## src/rtl/fifo_top.sv

```systemverilog
// Single-clock show-ahead FIFO with registered full/empty flags.
// Define FIFO_TOP_COUNT_EN to add the registered occupancy output wcount.
module fifo_top #(
    parameter int DATA_SIZE = 8,
    parameter int ADDR_SIZE = 4
) (
    input  logic                 clk,
    input  logic                 rst,
    input  logic [DATA_SIZE-1:0] wdata,
    input  logic                 winc,
    input  logic                 rinc,
    output logic [DATA_SIZE-1:0] rdata,
    output logic                 wfull,
    output logic                 rempty
`ifdef FIFO_TOP_COUNT_EN
    ,
    output logic [ADDR_SIZE:0]   wcount
`endif
);

    localparam int DEPTH = 1 << ADDR_SIZE;

    logic [DATA_SIZE-1:0] mem_q [DEPTH];
    logic [ADDR_SIZE:0]   wptr_q, wptr_d;
    logic [ADDR_SIZE:0]   rptr_q, rptr_d;
    logic                 wfull_q, wfull_d;
    logic                 rempty_q, rempty_d;
    logic                 wr_en, rd_en;

    // Acceptance depends only on registered flags, so winc/rinc never reach an output combinationally.
    always_comb begin
        wr_en    = winc & ~wfull_q & ~rst;
        rd_en    = rinc & ~rempty_q & ~rst;
        wptr_d   = wptr_q + (ADDR_SIZE+1)'(wr_en);
        rptr_d   = rptr_q + (ADDR_SIZE+1)'(rd_en);
        rempty_d = (wptr_d == rptr_d);
        wfull_d  = (wptr_d[ADDR_SIZE] != rptr_d[ADDR_SIZE]) &&
                   (wptr_d[ADDR_SIZE-1:0] == rptr_d[ADDR_SIZE-1:0]);
    end

    always_ff @(posedge clk) begin
        if (rst) begin
            wptr_q   <= '0;
            rptr_q   <= '0;
            wfull_q  <= 1'b0;
            rempty_q <= 1'b1;
        end else begin
            wptr_q   <= wptr_d;
            rptr_q   <= rptr_d;
            wfull_q  <= wfull_d;
            rempty_q <= rempty_d;
        end
    end

    // Storage is deliberately left unreset.
    always_ff @(posedge clk) begin
        if (wr_en) begin
            mem_q[wptr_q[ADDR_SIZE-1:0]] <= wdata;
        end
    end

    assign rdata  = mem_q[rptr_q[ADDR_SIZE-1:0]];
    assign wfull  = wfull_q;
    assign rempty = rempty_q;

`ifdef FIFO_TOP_COUNT_EN
    logic [ADDR_SIZE:0] wcount_q, wcount_d;

    always_comb begin
        wcount_d = wptr_d - rptr_d;
    end

    always_ff @(posedge clk) begin
        if (rst) begin
            wcount_q <= '0;
        end else begin
            wcount_q <= wcount_d;
        end
    end

    assign wcount = wcount_q;
`endif

endmodule

```

## config.mk

```make
export PLATFORM = ihp-sg13g2
export DESIGN_NAME = fifo_top
export DESIGN_NICKNAME = d
export VERILOG_FILES = /design/src/rtl/fifo_top.sv
export SDC_FILE = /design/constraint.sdc
export NUM_CORES = 1
export LEC_CHECK = 0
export ABC_AREA = 1
export BUFFER_PORTS_ARGS = -buffer_cell sg13g2_buf_1
export CORE_ASPECT_RATIO = 0.9
export CORE_MARGIN = 18
export CORE_UTILIZATION = 40
export DETAILED_ROUTE_END_ITERATION = 12
export GPL_TIMING_DRIVEN = 1
export SLEW_MARGIN = 20
export SYNTH_ARGS = -nofsm -noshare
export SYNTH_HDL_FRONTEND = slang
export SYNTH_SLANG_ARGS = --single-unit
```

## constraint.sdc

```tcl
create_clock -name clk -period 1.6 [get_ports clk]
set_clock_uncertainty 0.1 [all_clocks]
set_input_delay 0.32 -clock clk [delete_from_list [all_inputs] [get_ports clk]]
set_output_delay 0.32 -clock clk [all_outputs]
set_load 0.05 [all_outputs]
```

==> out/summary.json, run 1 <==
{
  "result_of_the_run": "finished, violations left",
  "violations": "fanout limit, setup timing",
  "yosys_register_bits": 140,
  "grt_first_pass_wirelength_um": 40200,
  "grt_max_degree": 17,
  "cp_slowest_cell": "sg13g2_dfrbpq_2",
  "leakagePower_nw": 954,
  "design_power_total_mw": 10.1,
  "maxSlewHeadroom_pct": 89.8,
  "cts_buffer_depth": 3,
  "power-per-cell-area_nw_per_um2": 614,
  "pwr-share-comb_pct": 7.0,
  "ys_seq_area_share_pct": 55.5,
  "tightestPinTransition_ns": 0.257,
  "crit_fanout": 7,
  "finalCritPeriodShare_pct": 112,
  "cts_buffers": 49,
  "reg2reg_slack_ns": 0.10,
  "tritoncts": "done",
  "critical_path_arrival_ns": 1.38,
  "layout-drive-gt1-share_pct": 13.3,
  "clock-sinks": 140,
  "cts_htree_levels": 5,
  "wire_per_inst_um": 23.3,
  "drt_first_iter_violations": 258,
  "metal3_length_um": 11400,
  "syn_inst": 815,
  "setup_viol_count_final": 8,
  "route.antenna.remaining_nets": 0,
  "chipHeight_um": 203,
  "timing.critical_path.to_type": "output port",
  "r2r_worst_path_depth": 9,
  "dr_vias": 5946,
  "worstHoldPathCells": 3,
  "worstReg2RegStart": "rptr_q[0]",
  "crit_path_cell_trace": "inv_4 > buf_16 > buf_16 > buf_2 > o21ai_1 > nand3_1 > nand3_1 > nand2_2 > buf_8",
  "netlist_area_um2": 12400,
  "fanout_violations": 1,
  "initial_utilization_pct": 41.1,
  "detail_route.first_pass.iterations": 4,
  "clk_latency_ns": 0.37,
  "globalRouteTotalUtil_pct": 7.72,
  "timing.critical_path.from_type": "register",
  "n_tap_cell": 0,
  "setup_slack_ns": -0.197,
  "critical_path_depth": 9,
  "fillers": 1685,
  "design.portCount": 22,
  "routed_wirelength_um": 25500,
  "row_count": 43,
  "design.core.area_um2": 30000,
  "timing.final.crit_period_ns": 1.80,
  "path_clk_slew_ns": 0.03,
  "peakVddDrop_mv": 10.7,
  "layout-area-overhead-vs-synth_pct": 32.9,
  "metal2_length_um": 13500,
  "holdCritStartpoint": "wdata[5]",
  "net-switching-power_mw": 1.80,
  "die-area_um2": 44900,
  "max-cap-violations": 0,
  "timing_max_transition_violations_final": 0,
  "critPathTopFamily": "buffers and inverters",
  "grt_pass1_vias": 6235,
  "antenna-diode-count": 0,
  "metal4_length_um": 557,
  "hold_path_class": "primary input to register",
  "antenna_violations_before_repair": 0,
  "longest_individual_stage_delay_on_the_worst_path_ns": 0.24,
  "ctsRootBufferMaster": "sg13g2_buf_8",
  "hold_viol": 0,
  "synth_cell_types": 21,
  "p_seq_share_pct": 50.3,
  "internal_power_mw": 8.28,
  "whs_endpoint": "mem_q[8][5]",
  "drcViolationCount": 0,
  "total_neg_setup_slack_ns": -1.47,
  "port_buffers": 21,
  "timing.critical_path.buf_inv": 5,
  "post_synth.cell_area_avg_um2": 15.2,
  "worstPathRequired_ns": 1.18,
  "worstReg2RegEnd": "wfull",
  "swShare_pct": 17.9,
  "place.detailed.hpwl_um": 18400,
  "rsz_0062_raised_after_global_routing": "yes",
  "clockPowerShare_pct": 42.7,
  "die_width_um": 221,
  "viasPerCell": 5.43,
  "grt.overflow.total": 0,
  "net_total_in_the_final_layout": 1098,
  "worst_setup_path_type": "register to output port",
  "routabilityCongestion": 0.449,
  "yosys_warnings": 1,
  "max_freq_ghz": 0.557
}
## worst reg2reg max path: cells and delay by family, from the launching register on
kind	cells	stage delay [ns]
buffers and inverters	2	0.31
xor gates and xnor gates	1	0.08
and+or+nand+nor	6	0.65
DFF	1	0.24
## cells in the mapped netlist, drive strengths merged
library cell,instances,area [µm²]
nand4,2,21.8
inv,57,310
tiehi,1,7.26
a21oi,42,381
xnor2,8,116
buf,68,497
a22oi,4,43.4
nand2b,19,172
dfrbpq,140,6860
o21ai,168,1520
xor2,2,29.0
nor2,15,112
nor3,2,25.4
nand2,195,1420
nor2b,2,18.1
nand3,82,744
and2,8,72.6
## cells by family after synthesis
logic type	share of synthesized area (%)
xor+xnor	1.17
buf+inv	6.53
flops	55.5
compound gates	15.8
other cells	0.0587
simple gates	21.0
## routing by layer
layer | track usage (%) | share of wire [%]
Metal3 | 13.1 | 45
Metal2 | 18.1 | 53
Metal5 | 0 | 0.082
Metal4 | 0.0577 | 2.2
## sequential cells by signal (all words and copies together) (netlist names)
| register | flops |
|---|---|
| wfull | 1 |
| mem_q | 128 |
| rempty | 1 |
| wptr_q | 5 |
| rptr_q | 5 |
## timing repair
item                                    in CTS  in global routing
cloned                                       0                  0
hold buffers                                 0                  0
setup buffers                                3                  3
gates resized for setup                     61                 22
endpoints found under the setup margin      10                 10
pin swaps                                   19                 20
## per-stage QoR
stage	cells	setup slack (ns)	area, µm²	utilization [%]	hold WS, ns
after floorplan	954	0.00615	13400	-	0.166
after global placement	1030	-0.0176	14300	47.5	0.176
after detailed placement	1030	-0.0291	14300	47.5	0.180
after CTS	1094	-0.244	16200	54.0	0.0716
after global routing	1096	-0.302	16400	54.7	0.0915
final	1096	-0.197	16400	54.7	0.0799
## worst max path at each step
stage	start	to	slack [ns]
floorplan	rptr_q[0]	rdata[2]	0.006
global placement	rptr_q[0]	wfull	-0.02
detailed placement	rptr_q[0]	wfull	-0.03
CTS	rptr_q[0]	rdata[2]	-0.24
global route	rptr_q[0]	rdata[2]	-0.30
finish	rptr_q[0]	rdata[5]	-0.20
## power by group through the flow
stage / Clock, mW / Sequential, mW / Combinational (mW)
floorplan: 0 / 5.09 / 0.403
global placement: 0 / 5.11 / 0.644
detailed placement: 0 / 5.11 / 0.651
CTS: 4.34 / 5.08 / 0.694
global route: 4.54 / 5.09 / 0.775
finish: 4.30 / 5.08 / 0.703
## layout make-up
type / count / area (µm²) / share of cell area (%)
Clock buffer: 49 / 1500 / 9.16
Timing Repair Buffer: 149 / 1920 / 11.7
Tie cell: 140 / 1020 / 6.19
Sequential cell: 140 / 6860 / 41.8
Multi-Input combinational cell: 549 / 4730 / 28.8
Inverter: 57 / 323 / 1.97
Clock inverter: 12 / 65.3 / 0.398
## cell usage in the layout, fill, tap and decap left out, drive strengths merged
cell    count
nor3        2
nand2b     19
dfrbpq    140
nor2b       2
buf       198
tiehi     140
o21ai     168
and2        8
nand2     195
xor2        2
a21oi      42
a22oi       4
xnor2       8
nand3      82
nand4       2
nor2       15
inv        69
No activity file was read; power rests on OpenSTA's default activity.
==> run 2: changes to the inputs <==
CORE_UTILIZATION = 55   (was 40)
PLACE_DENSITY = 0.75   (was default)
==> run 2 against run 1 <==
The flow still finishes with violations (fanout limit, setup timing). Maximum frequency is 3.5% lower. Cell area shrank 0.93%. Utilization is 19 points higher. Combinational power decreased by 3.3%. Critical path depth stayed put. Hold slack lost 0.019 ns. Final cell count barely moved. Sequential share of layout area rose by 0.39 points. Sequential cell count unchanged. Register-to-register slack gained 0.03 ns.
==> out/summary.json, run 2 (synthesis results as in run 1) <==
{
  "total_neg_setup_slack_ns": -1.60,
  "crit_path_cell_trace": "inv_4 > buf_16 > buf_8 > buf_1 > o21ai_1 > nand3_1 > nand3_1 > nand2_2 > buf_8",
  "net_total_in_the_final_layout": 1097,
  "clock-sinks": 140,
  "hold_path_class": "primary input to register",
  "wire_per_inst_um": 22.9,
  "worstReg2RegEnd": "mem_q[0][7]",
  "swShare_pct": 17.6,
  "place.detailed.hpwl_um": 18100,
  "timing.final.crit_period_ns": 1.86,
  "metal2_length_um": 12400,
  "reg2reg_slack_ns": 0.13,
  "place_area_um2": 14200,
  "max_reg_flops": 128,
  "maxSlewHeadroom_pct": 88.0,
  "critical_path_arrival_ns": 1.44,
  "result_of_the_run": "finished, violations left",
  "clockPowerShare_pct": 42.6,
  "r2r_worst_path_depth": 5,
  "metal4_length_um": 1300,
  "tightestPinTransition_ns": 0.301,
  "n_tap_cell": 0,
  "peakVddDrop_mv": 10.1,
  "regArea_um2": 6860,
  "design.core.area_um2": 22000,
  "crit_fanout": 4,
  "ctsRootBufferMaster": "sg13g2_buf_8",
  "worst_setup_path_type": "register to output port",
  "max_freq_ghz": 0.537,
  "routabilityCongestion": 0.452,
  "cts_buffers": 49,
  "chipHeight_um": 178,
  "antenna-diode-count": 0,
  "path_clk_slew_ns": 0.02,
  "detail_route.first_pass.iterations": 5,
  "hold_buffers": 0,
  "initial_utilization_pct": 56.1,
  "grt.overflow.total": 0,
  "die-area_um2": 34600,
  "tritoncts": "done",
  "viasPerCell": 5.64,
  "die_width_um": 194,
  "grt_first_pass_wirelength_um": 39500,
  "whs_endpoint": "mem_q[2][2]",
  "final_util_pct": 73.9,
  "longest_individual_stage_delay_on_the_worst_path_ns": 0.22,
  "holdCritStartpoint": "wdata[2]",
  "net-switching-power_mw": 1.76,
  "layout-drive-gt1-share_pct": 11.3,
  "setup_viol_count_final": 8,
  "worstReg2RegStart": "wfull",
  "multiInputGateArea_um2": 4720,
  "cts_htree_levels": 5,
  "max-cap-violations": 0,
  "power-per-cell-area_nw_per_um2": 616,
  "finalCritPeriodShare_pct": 116,
  "route.antenna.remaining_nets": 0,
  "setup_slack_ns": -0.262,
  "fillers": 954,
  "fin_hold_ws_ns": 0.0607,
  "dr_vias": 6174,
  "dp_cells": 1028,
  "hold_viol": 0,
  "violations": "fanout limit, setup timing",
  "grt_pass1_vias": 6239,
  "postLayoutCellArea_um2": 16300,
  "internal_power_mw": 8.27,
  "routed_wirelength_um": 25100,
  "cts_buffer_depth": 3,
  "layout-area-overhead-vs-synth_pct": 31.7,
  "layout_common_cells": "sg13g2_nand2_1 (189), sg13g2_o21ai_1 (168), sg13g2_tiehi (140), sg13g2_dfrbpq_1 (138), sg13g2_buf_1 (89)",
  "leakagePower_nw": 483,
  "timing.critical_path.to_type": "output port",
  "timing_max_transition_violations_final": 0,
  "drt_first_iter_violations": 438,
  "p_seq_share_pct": 50.6,
  "grt_max_degree": 17,
  "globalRouteTotalUtil_pct": 10.1,
  "metal3_length_um": 11400,
  "stdcell_count": 1095,
  "highest-signal-layer": "Metal5",
  "timing.critical_path.from_type": "register",
  "clk_latency_ns": 0.37,
  "drcViolationCount": 0,
  "worstPathRequired_ns": 1.18,
  "critPathTopFamily": "buffers and inverters",
  "worstHoldPathCells": 3,
  "timing.critical_path.buf_inv": 5,
  "fanout_violations": 1,
  "preCtsSetupSlack_ns": -0.0431,
  "design.portCount": 22,
  "final_common_cell": "sg13g2_nand2_1",
  "pwr-share-comb_pct": 6.8,
  "antenna_violations_before_repair": 0,
  "port_buffers": 21,
  "cp_slowest_cell": "sg13g2_dfrbpq_2",
  "row_count": 37,
  "design_power_total_mw": 10.0,
  "rsz_0062_raised_after_global_routing": "yes"
}
[run 2: cell types whose count changed in the layout (fill, tap and decap cells not counted)]
cell	before	now
sg13g2_buf_4	14	6
sg13g2_buf_1	72	89
sg13g2_and2_2	2	0
sg13g2_inv_2	1	0
sg13g2_a21oi_2	5	4
sg13g2_buf_8	66	62
sg13g2_buf_2	26	20
sg13g2_inv_1	66	67
sg13g2_a21oi_1	37	38
sg13g2_and2_1	6	8
[run 2: worst max path at each step]
| stage | from | end | slack, ns | cells after the start |
|---|---|---|---|---|
| finish | rptr_q[0] | rdata[3] | -0.26 | 9 |
| global placement | rst | mem_q[0][7] | -0.001 | 6 |
| detailed placement | rst | mem_q[0][4] | -0.04 | 7 |
| CTS | rptr_q[2] | rdata[7] | -0.24 | 7 |
| global route | rptr_q[0] | rdata[3] | -0.36 | 9 |
| floorplan | rptr_q[0] | rdata[2] | 0.006 | 8 |
[run 2: tightest hold or removal path: cells and delay by family]
kind	cells	cell delay (ns)
AOI/OAI and AO/OA	1	0.07
buffers and inverters	2	0.10
[run 2: cell type report]
class / instances / share of cell area, %
clock inverter: 12 / 0.402
inverter: 57 / 1.97
multi-input combinational: 549 / 29.0
timing repair buffer: 148 / 10.9
clock buffer: 49 / 9.25
sequential: 140 / 42.2
tie: 140 / 6.25
[run 2: routing by layer]
metal / up-vias / track usage, %
Metal5: - / 0
Metal4: 2 / 0.437
Metal3: 214 / 16.7
Metal2: 2755 / 24.0
Metal1: 3203 / -
[run 2: timing repair]
item / in CTS / in global routing
setup buffers: 4 / 2
setup endpoints to repair: 8 / 8
gates resized for setup: 54 / 11
pin swaps: 27 / 23
cloned: 0 / 0
[run 2: power by group through the flow]
| stage | Combinational (mW) | Sequential [mW] | Clock (mW) |
|---|---|---|---|
| global placement | 0.621 | 5.11 | 0 |
| floorplan | 0.403 | 5.09 | 0 |
| finish | 0.680 | 5.08 | 4.27 |
| CTS | 0.659 | 5.08 | 4.29 |
| global route | 0.746 | 5.09 | 4.47 |
| detailed placement | 0.631 | 5.11 | 0 |
==> run 3: changes to the inputs <==
SKIP_CTS_REPAIR_TIMING = 1   (was default)
==> run 3 against run 2 <==
The run still ends with fanout limit, setup timing unresolved. First-iteration DRC count fell by 3.4%. Worst setup slack improved by 0.018 ns. Clock-buffer cell count unchanged. Routed wire length decreased by 1.3%. Register-to-register slack is essentially flat.
==> out/summary.json, run 3 (synthesis results as in run 1) <==
{
  "globalRouteTotalUtil_pct": 9.99,
  "grt_max_degree": 17,
  "max_reg_flops": 128,
  "clock-sinks": 140,
  "antenna_violations_before_repair": 0,
  "crit_fanout": 8,
  "layout-area-overhead-vs-synth_pct": 29.9,
  "path_clk_slew_ns": 0.02,
  "metal2_length_um": 12200,
  "finalCritPeriodShare_pct": 115,
  "metal4_length_um": 1210,
  "final_common_cell": "sg13g2_nand2_1",
  "worstPathRequired_ns": 1.18,
  "cts_buffers": 49,
  "place.detailed.hpwl_um": 18100,
  "timing_max_transition_violations_final": 0,
  "drcViolationCount": 0,
  "die_width_um": 194,
  "setup_viol_count_final": 8,
  "detail_route.first_pass.iterations": 5,
  "max-cap-violations": 0,
  "layout-drive-gt1-share_pct": 10.8,
  "antenna-diode-count": 0,
  "ctsRootBufferMaster": "sg13g2_buf_8",
  "total_neg_setup_slack_ns": -1.62,
  "tritoncts": "done",
  "wire_per_inst_um": 22.8,
  "drt_first_iter_violations": 423,
  "peakVddDrop_mv": 8.13,
  "design.portCount": 22,
  "tightestPinTransition_ns": 0.301,
  "timing.final.crit_period_ns": 1.84,
  "setup_slack_ns": -0.244,
  "initial_utilization_pct": 56.1,
  "metal3_length_um": 11400,
  "critical_path_arrival_ns": 1.42,
  "cts_buffer_depth": 3,
  "maxSlewHeadroom_pct": 88.0,
  "grt_first_pass_wirelength_um": 39100,
  "dp_cells": 1028,
  "cts_htree_levels": 5,
  "chipHeight_um": 178,
  "rsz_0062_raised_after_global_routing": "yes",
  "max_freq_ghz": 0.542,
  "hold_viol": 0,
  "routed_wirelength_um": 24800,
  "viasPerCell": 5.63,
  "route.antenna.remaining_nets": 0,
  "result_of_the_run": "finished, violations left",
  "clk_latency_ns": 0.37,
  "leakagePower_nw": 490,
  "preCtsSetupSlack_ns": -0.0431,
  "stdcell_count": 1090,
  "grt_pass1_vias": 6160,
  "row_count": 37,
  "design.core.area_um2": 22000,
  "final_util_pct": 72.9,
  "hold_path_class": "primary input to register",
  "routabilityCongestion": 0.452,
  "fanout_violations": 1,
  "die-area_um2": 34600,
  "net_total_in_the_final_layout": 1092,
  "worst_setup_path_type": "register to output port",
  "grt.overflow.total": 0,
  "timing.critical_path.to_type": "output port",
  "layout_common_cells": "sg13g2_nand2_1 (189), sg13g2_o21ai_1 (168), sg13g2_tiehi (140), sg13g2_dfrbpq_1 (138), sg13g2_buf_1 (88)",
  "power-per-cell-area_nw_per_um2": 624,
  "violations": "fanout limit, setup timing",
  "highest-signal-layer": "Metal5",
  "dr_vias": 6132,
  "port_buffers": 21,
  "n_tap_cell": 0,
  "timing.critical_path.from_type": "register"
}
[run 3: cell types whose count changed in the layout (fill, tap and decap cells not counted)]
| cell | delta |
|---|---|
| sg13g2_buf_2 | -1 |
| sg13g2_buf_8 | -6 |
| sg13g2_buf_4 | +6 |
| sg13g2_buf_16 | -3 |
| sg13g2_buf_1 | -1 |
| sg13g2_a21oi_2 | -2 |
| sg13g2_a21oi_1 | +2 |
[run 3: stage by stage]
stage	hold slack [ns]	cell area (µm²)	power, mW
after global placement	0.175	14200	5.73
after global routing	0.0511	16100	10.3
final	0.0604	16100	10.0
after CTS	0.0475	15800	10.0
after floorplan	0.166	13400	5.50
after detailed placement	0.179	14200	5.74
[run 3: power breakdown]
group,internal [mW],switching (mW)
clock network,2.98,1.29
logic,0.264,0.396
registers,5.00,0.0729
total,8.25,1.76
[run 3: worst paths after layout]
kind	start	to	slack, ns	cells after the start
min reg2reg	mem_q[10][5]	mem_q[10][5]	0.18	2
max reg2reg	wfull	mem_q[0][7]	0.13	5
min	wdata[2]	mem_q[2][2]	0.06	3
max	rptr_q[2]	rdata[6]	-0.24	8
[run 3: worst max-delay path, stage by stage, from the launching register on]
cell and delay [ns]:
sg13g2_dfrbpq_2 0.21, sg13g2_buf_8 0.10, sg13g2_buf_16 0.08, sg13g2_a21oi_2 0.05, sg13g2_o21ai_1 0.05, sg13g2_nand3_1 0.15, sg13g2_and2_1 0.12, sg13g2_a22oi_1 0.15
sg13g2_buf_8 0.14
[run 3: routing by layer]
metal,GRT usage (%),up-vias
Metal1,-,3194
Metal2,23.8,2734
Metal3,16.7,202
Metal4,0.154,2
Metal5,0,-
[run 3: cell type report]
cell class              count  area, µm²
flip-flops and latches    140       6860
tie cells                 140       1020
multi-input cells         549       4710
clock inverters            12       65.3
clock buffers              49       1500
fillers                   975       5970
repair buffers            143       1570
inverters                  57        321
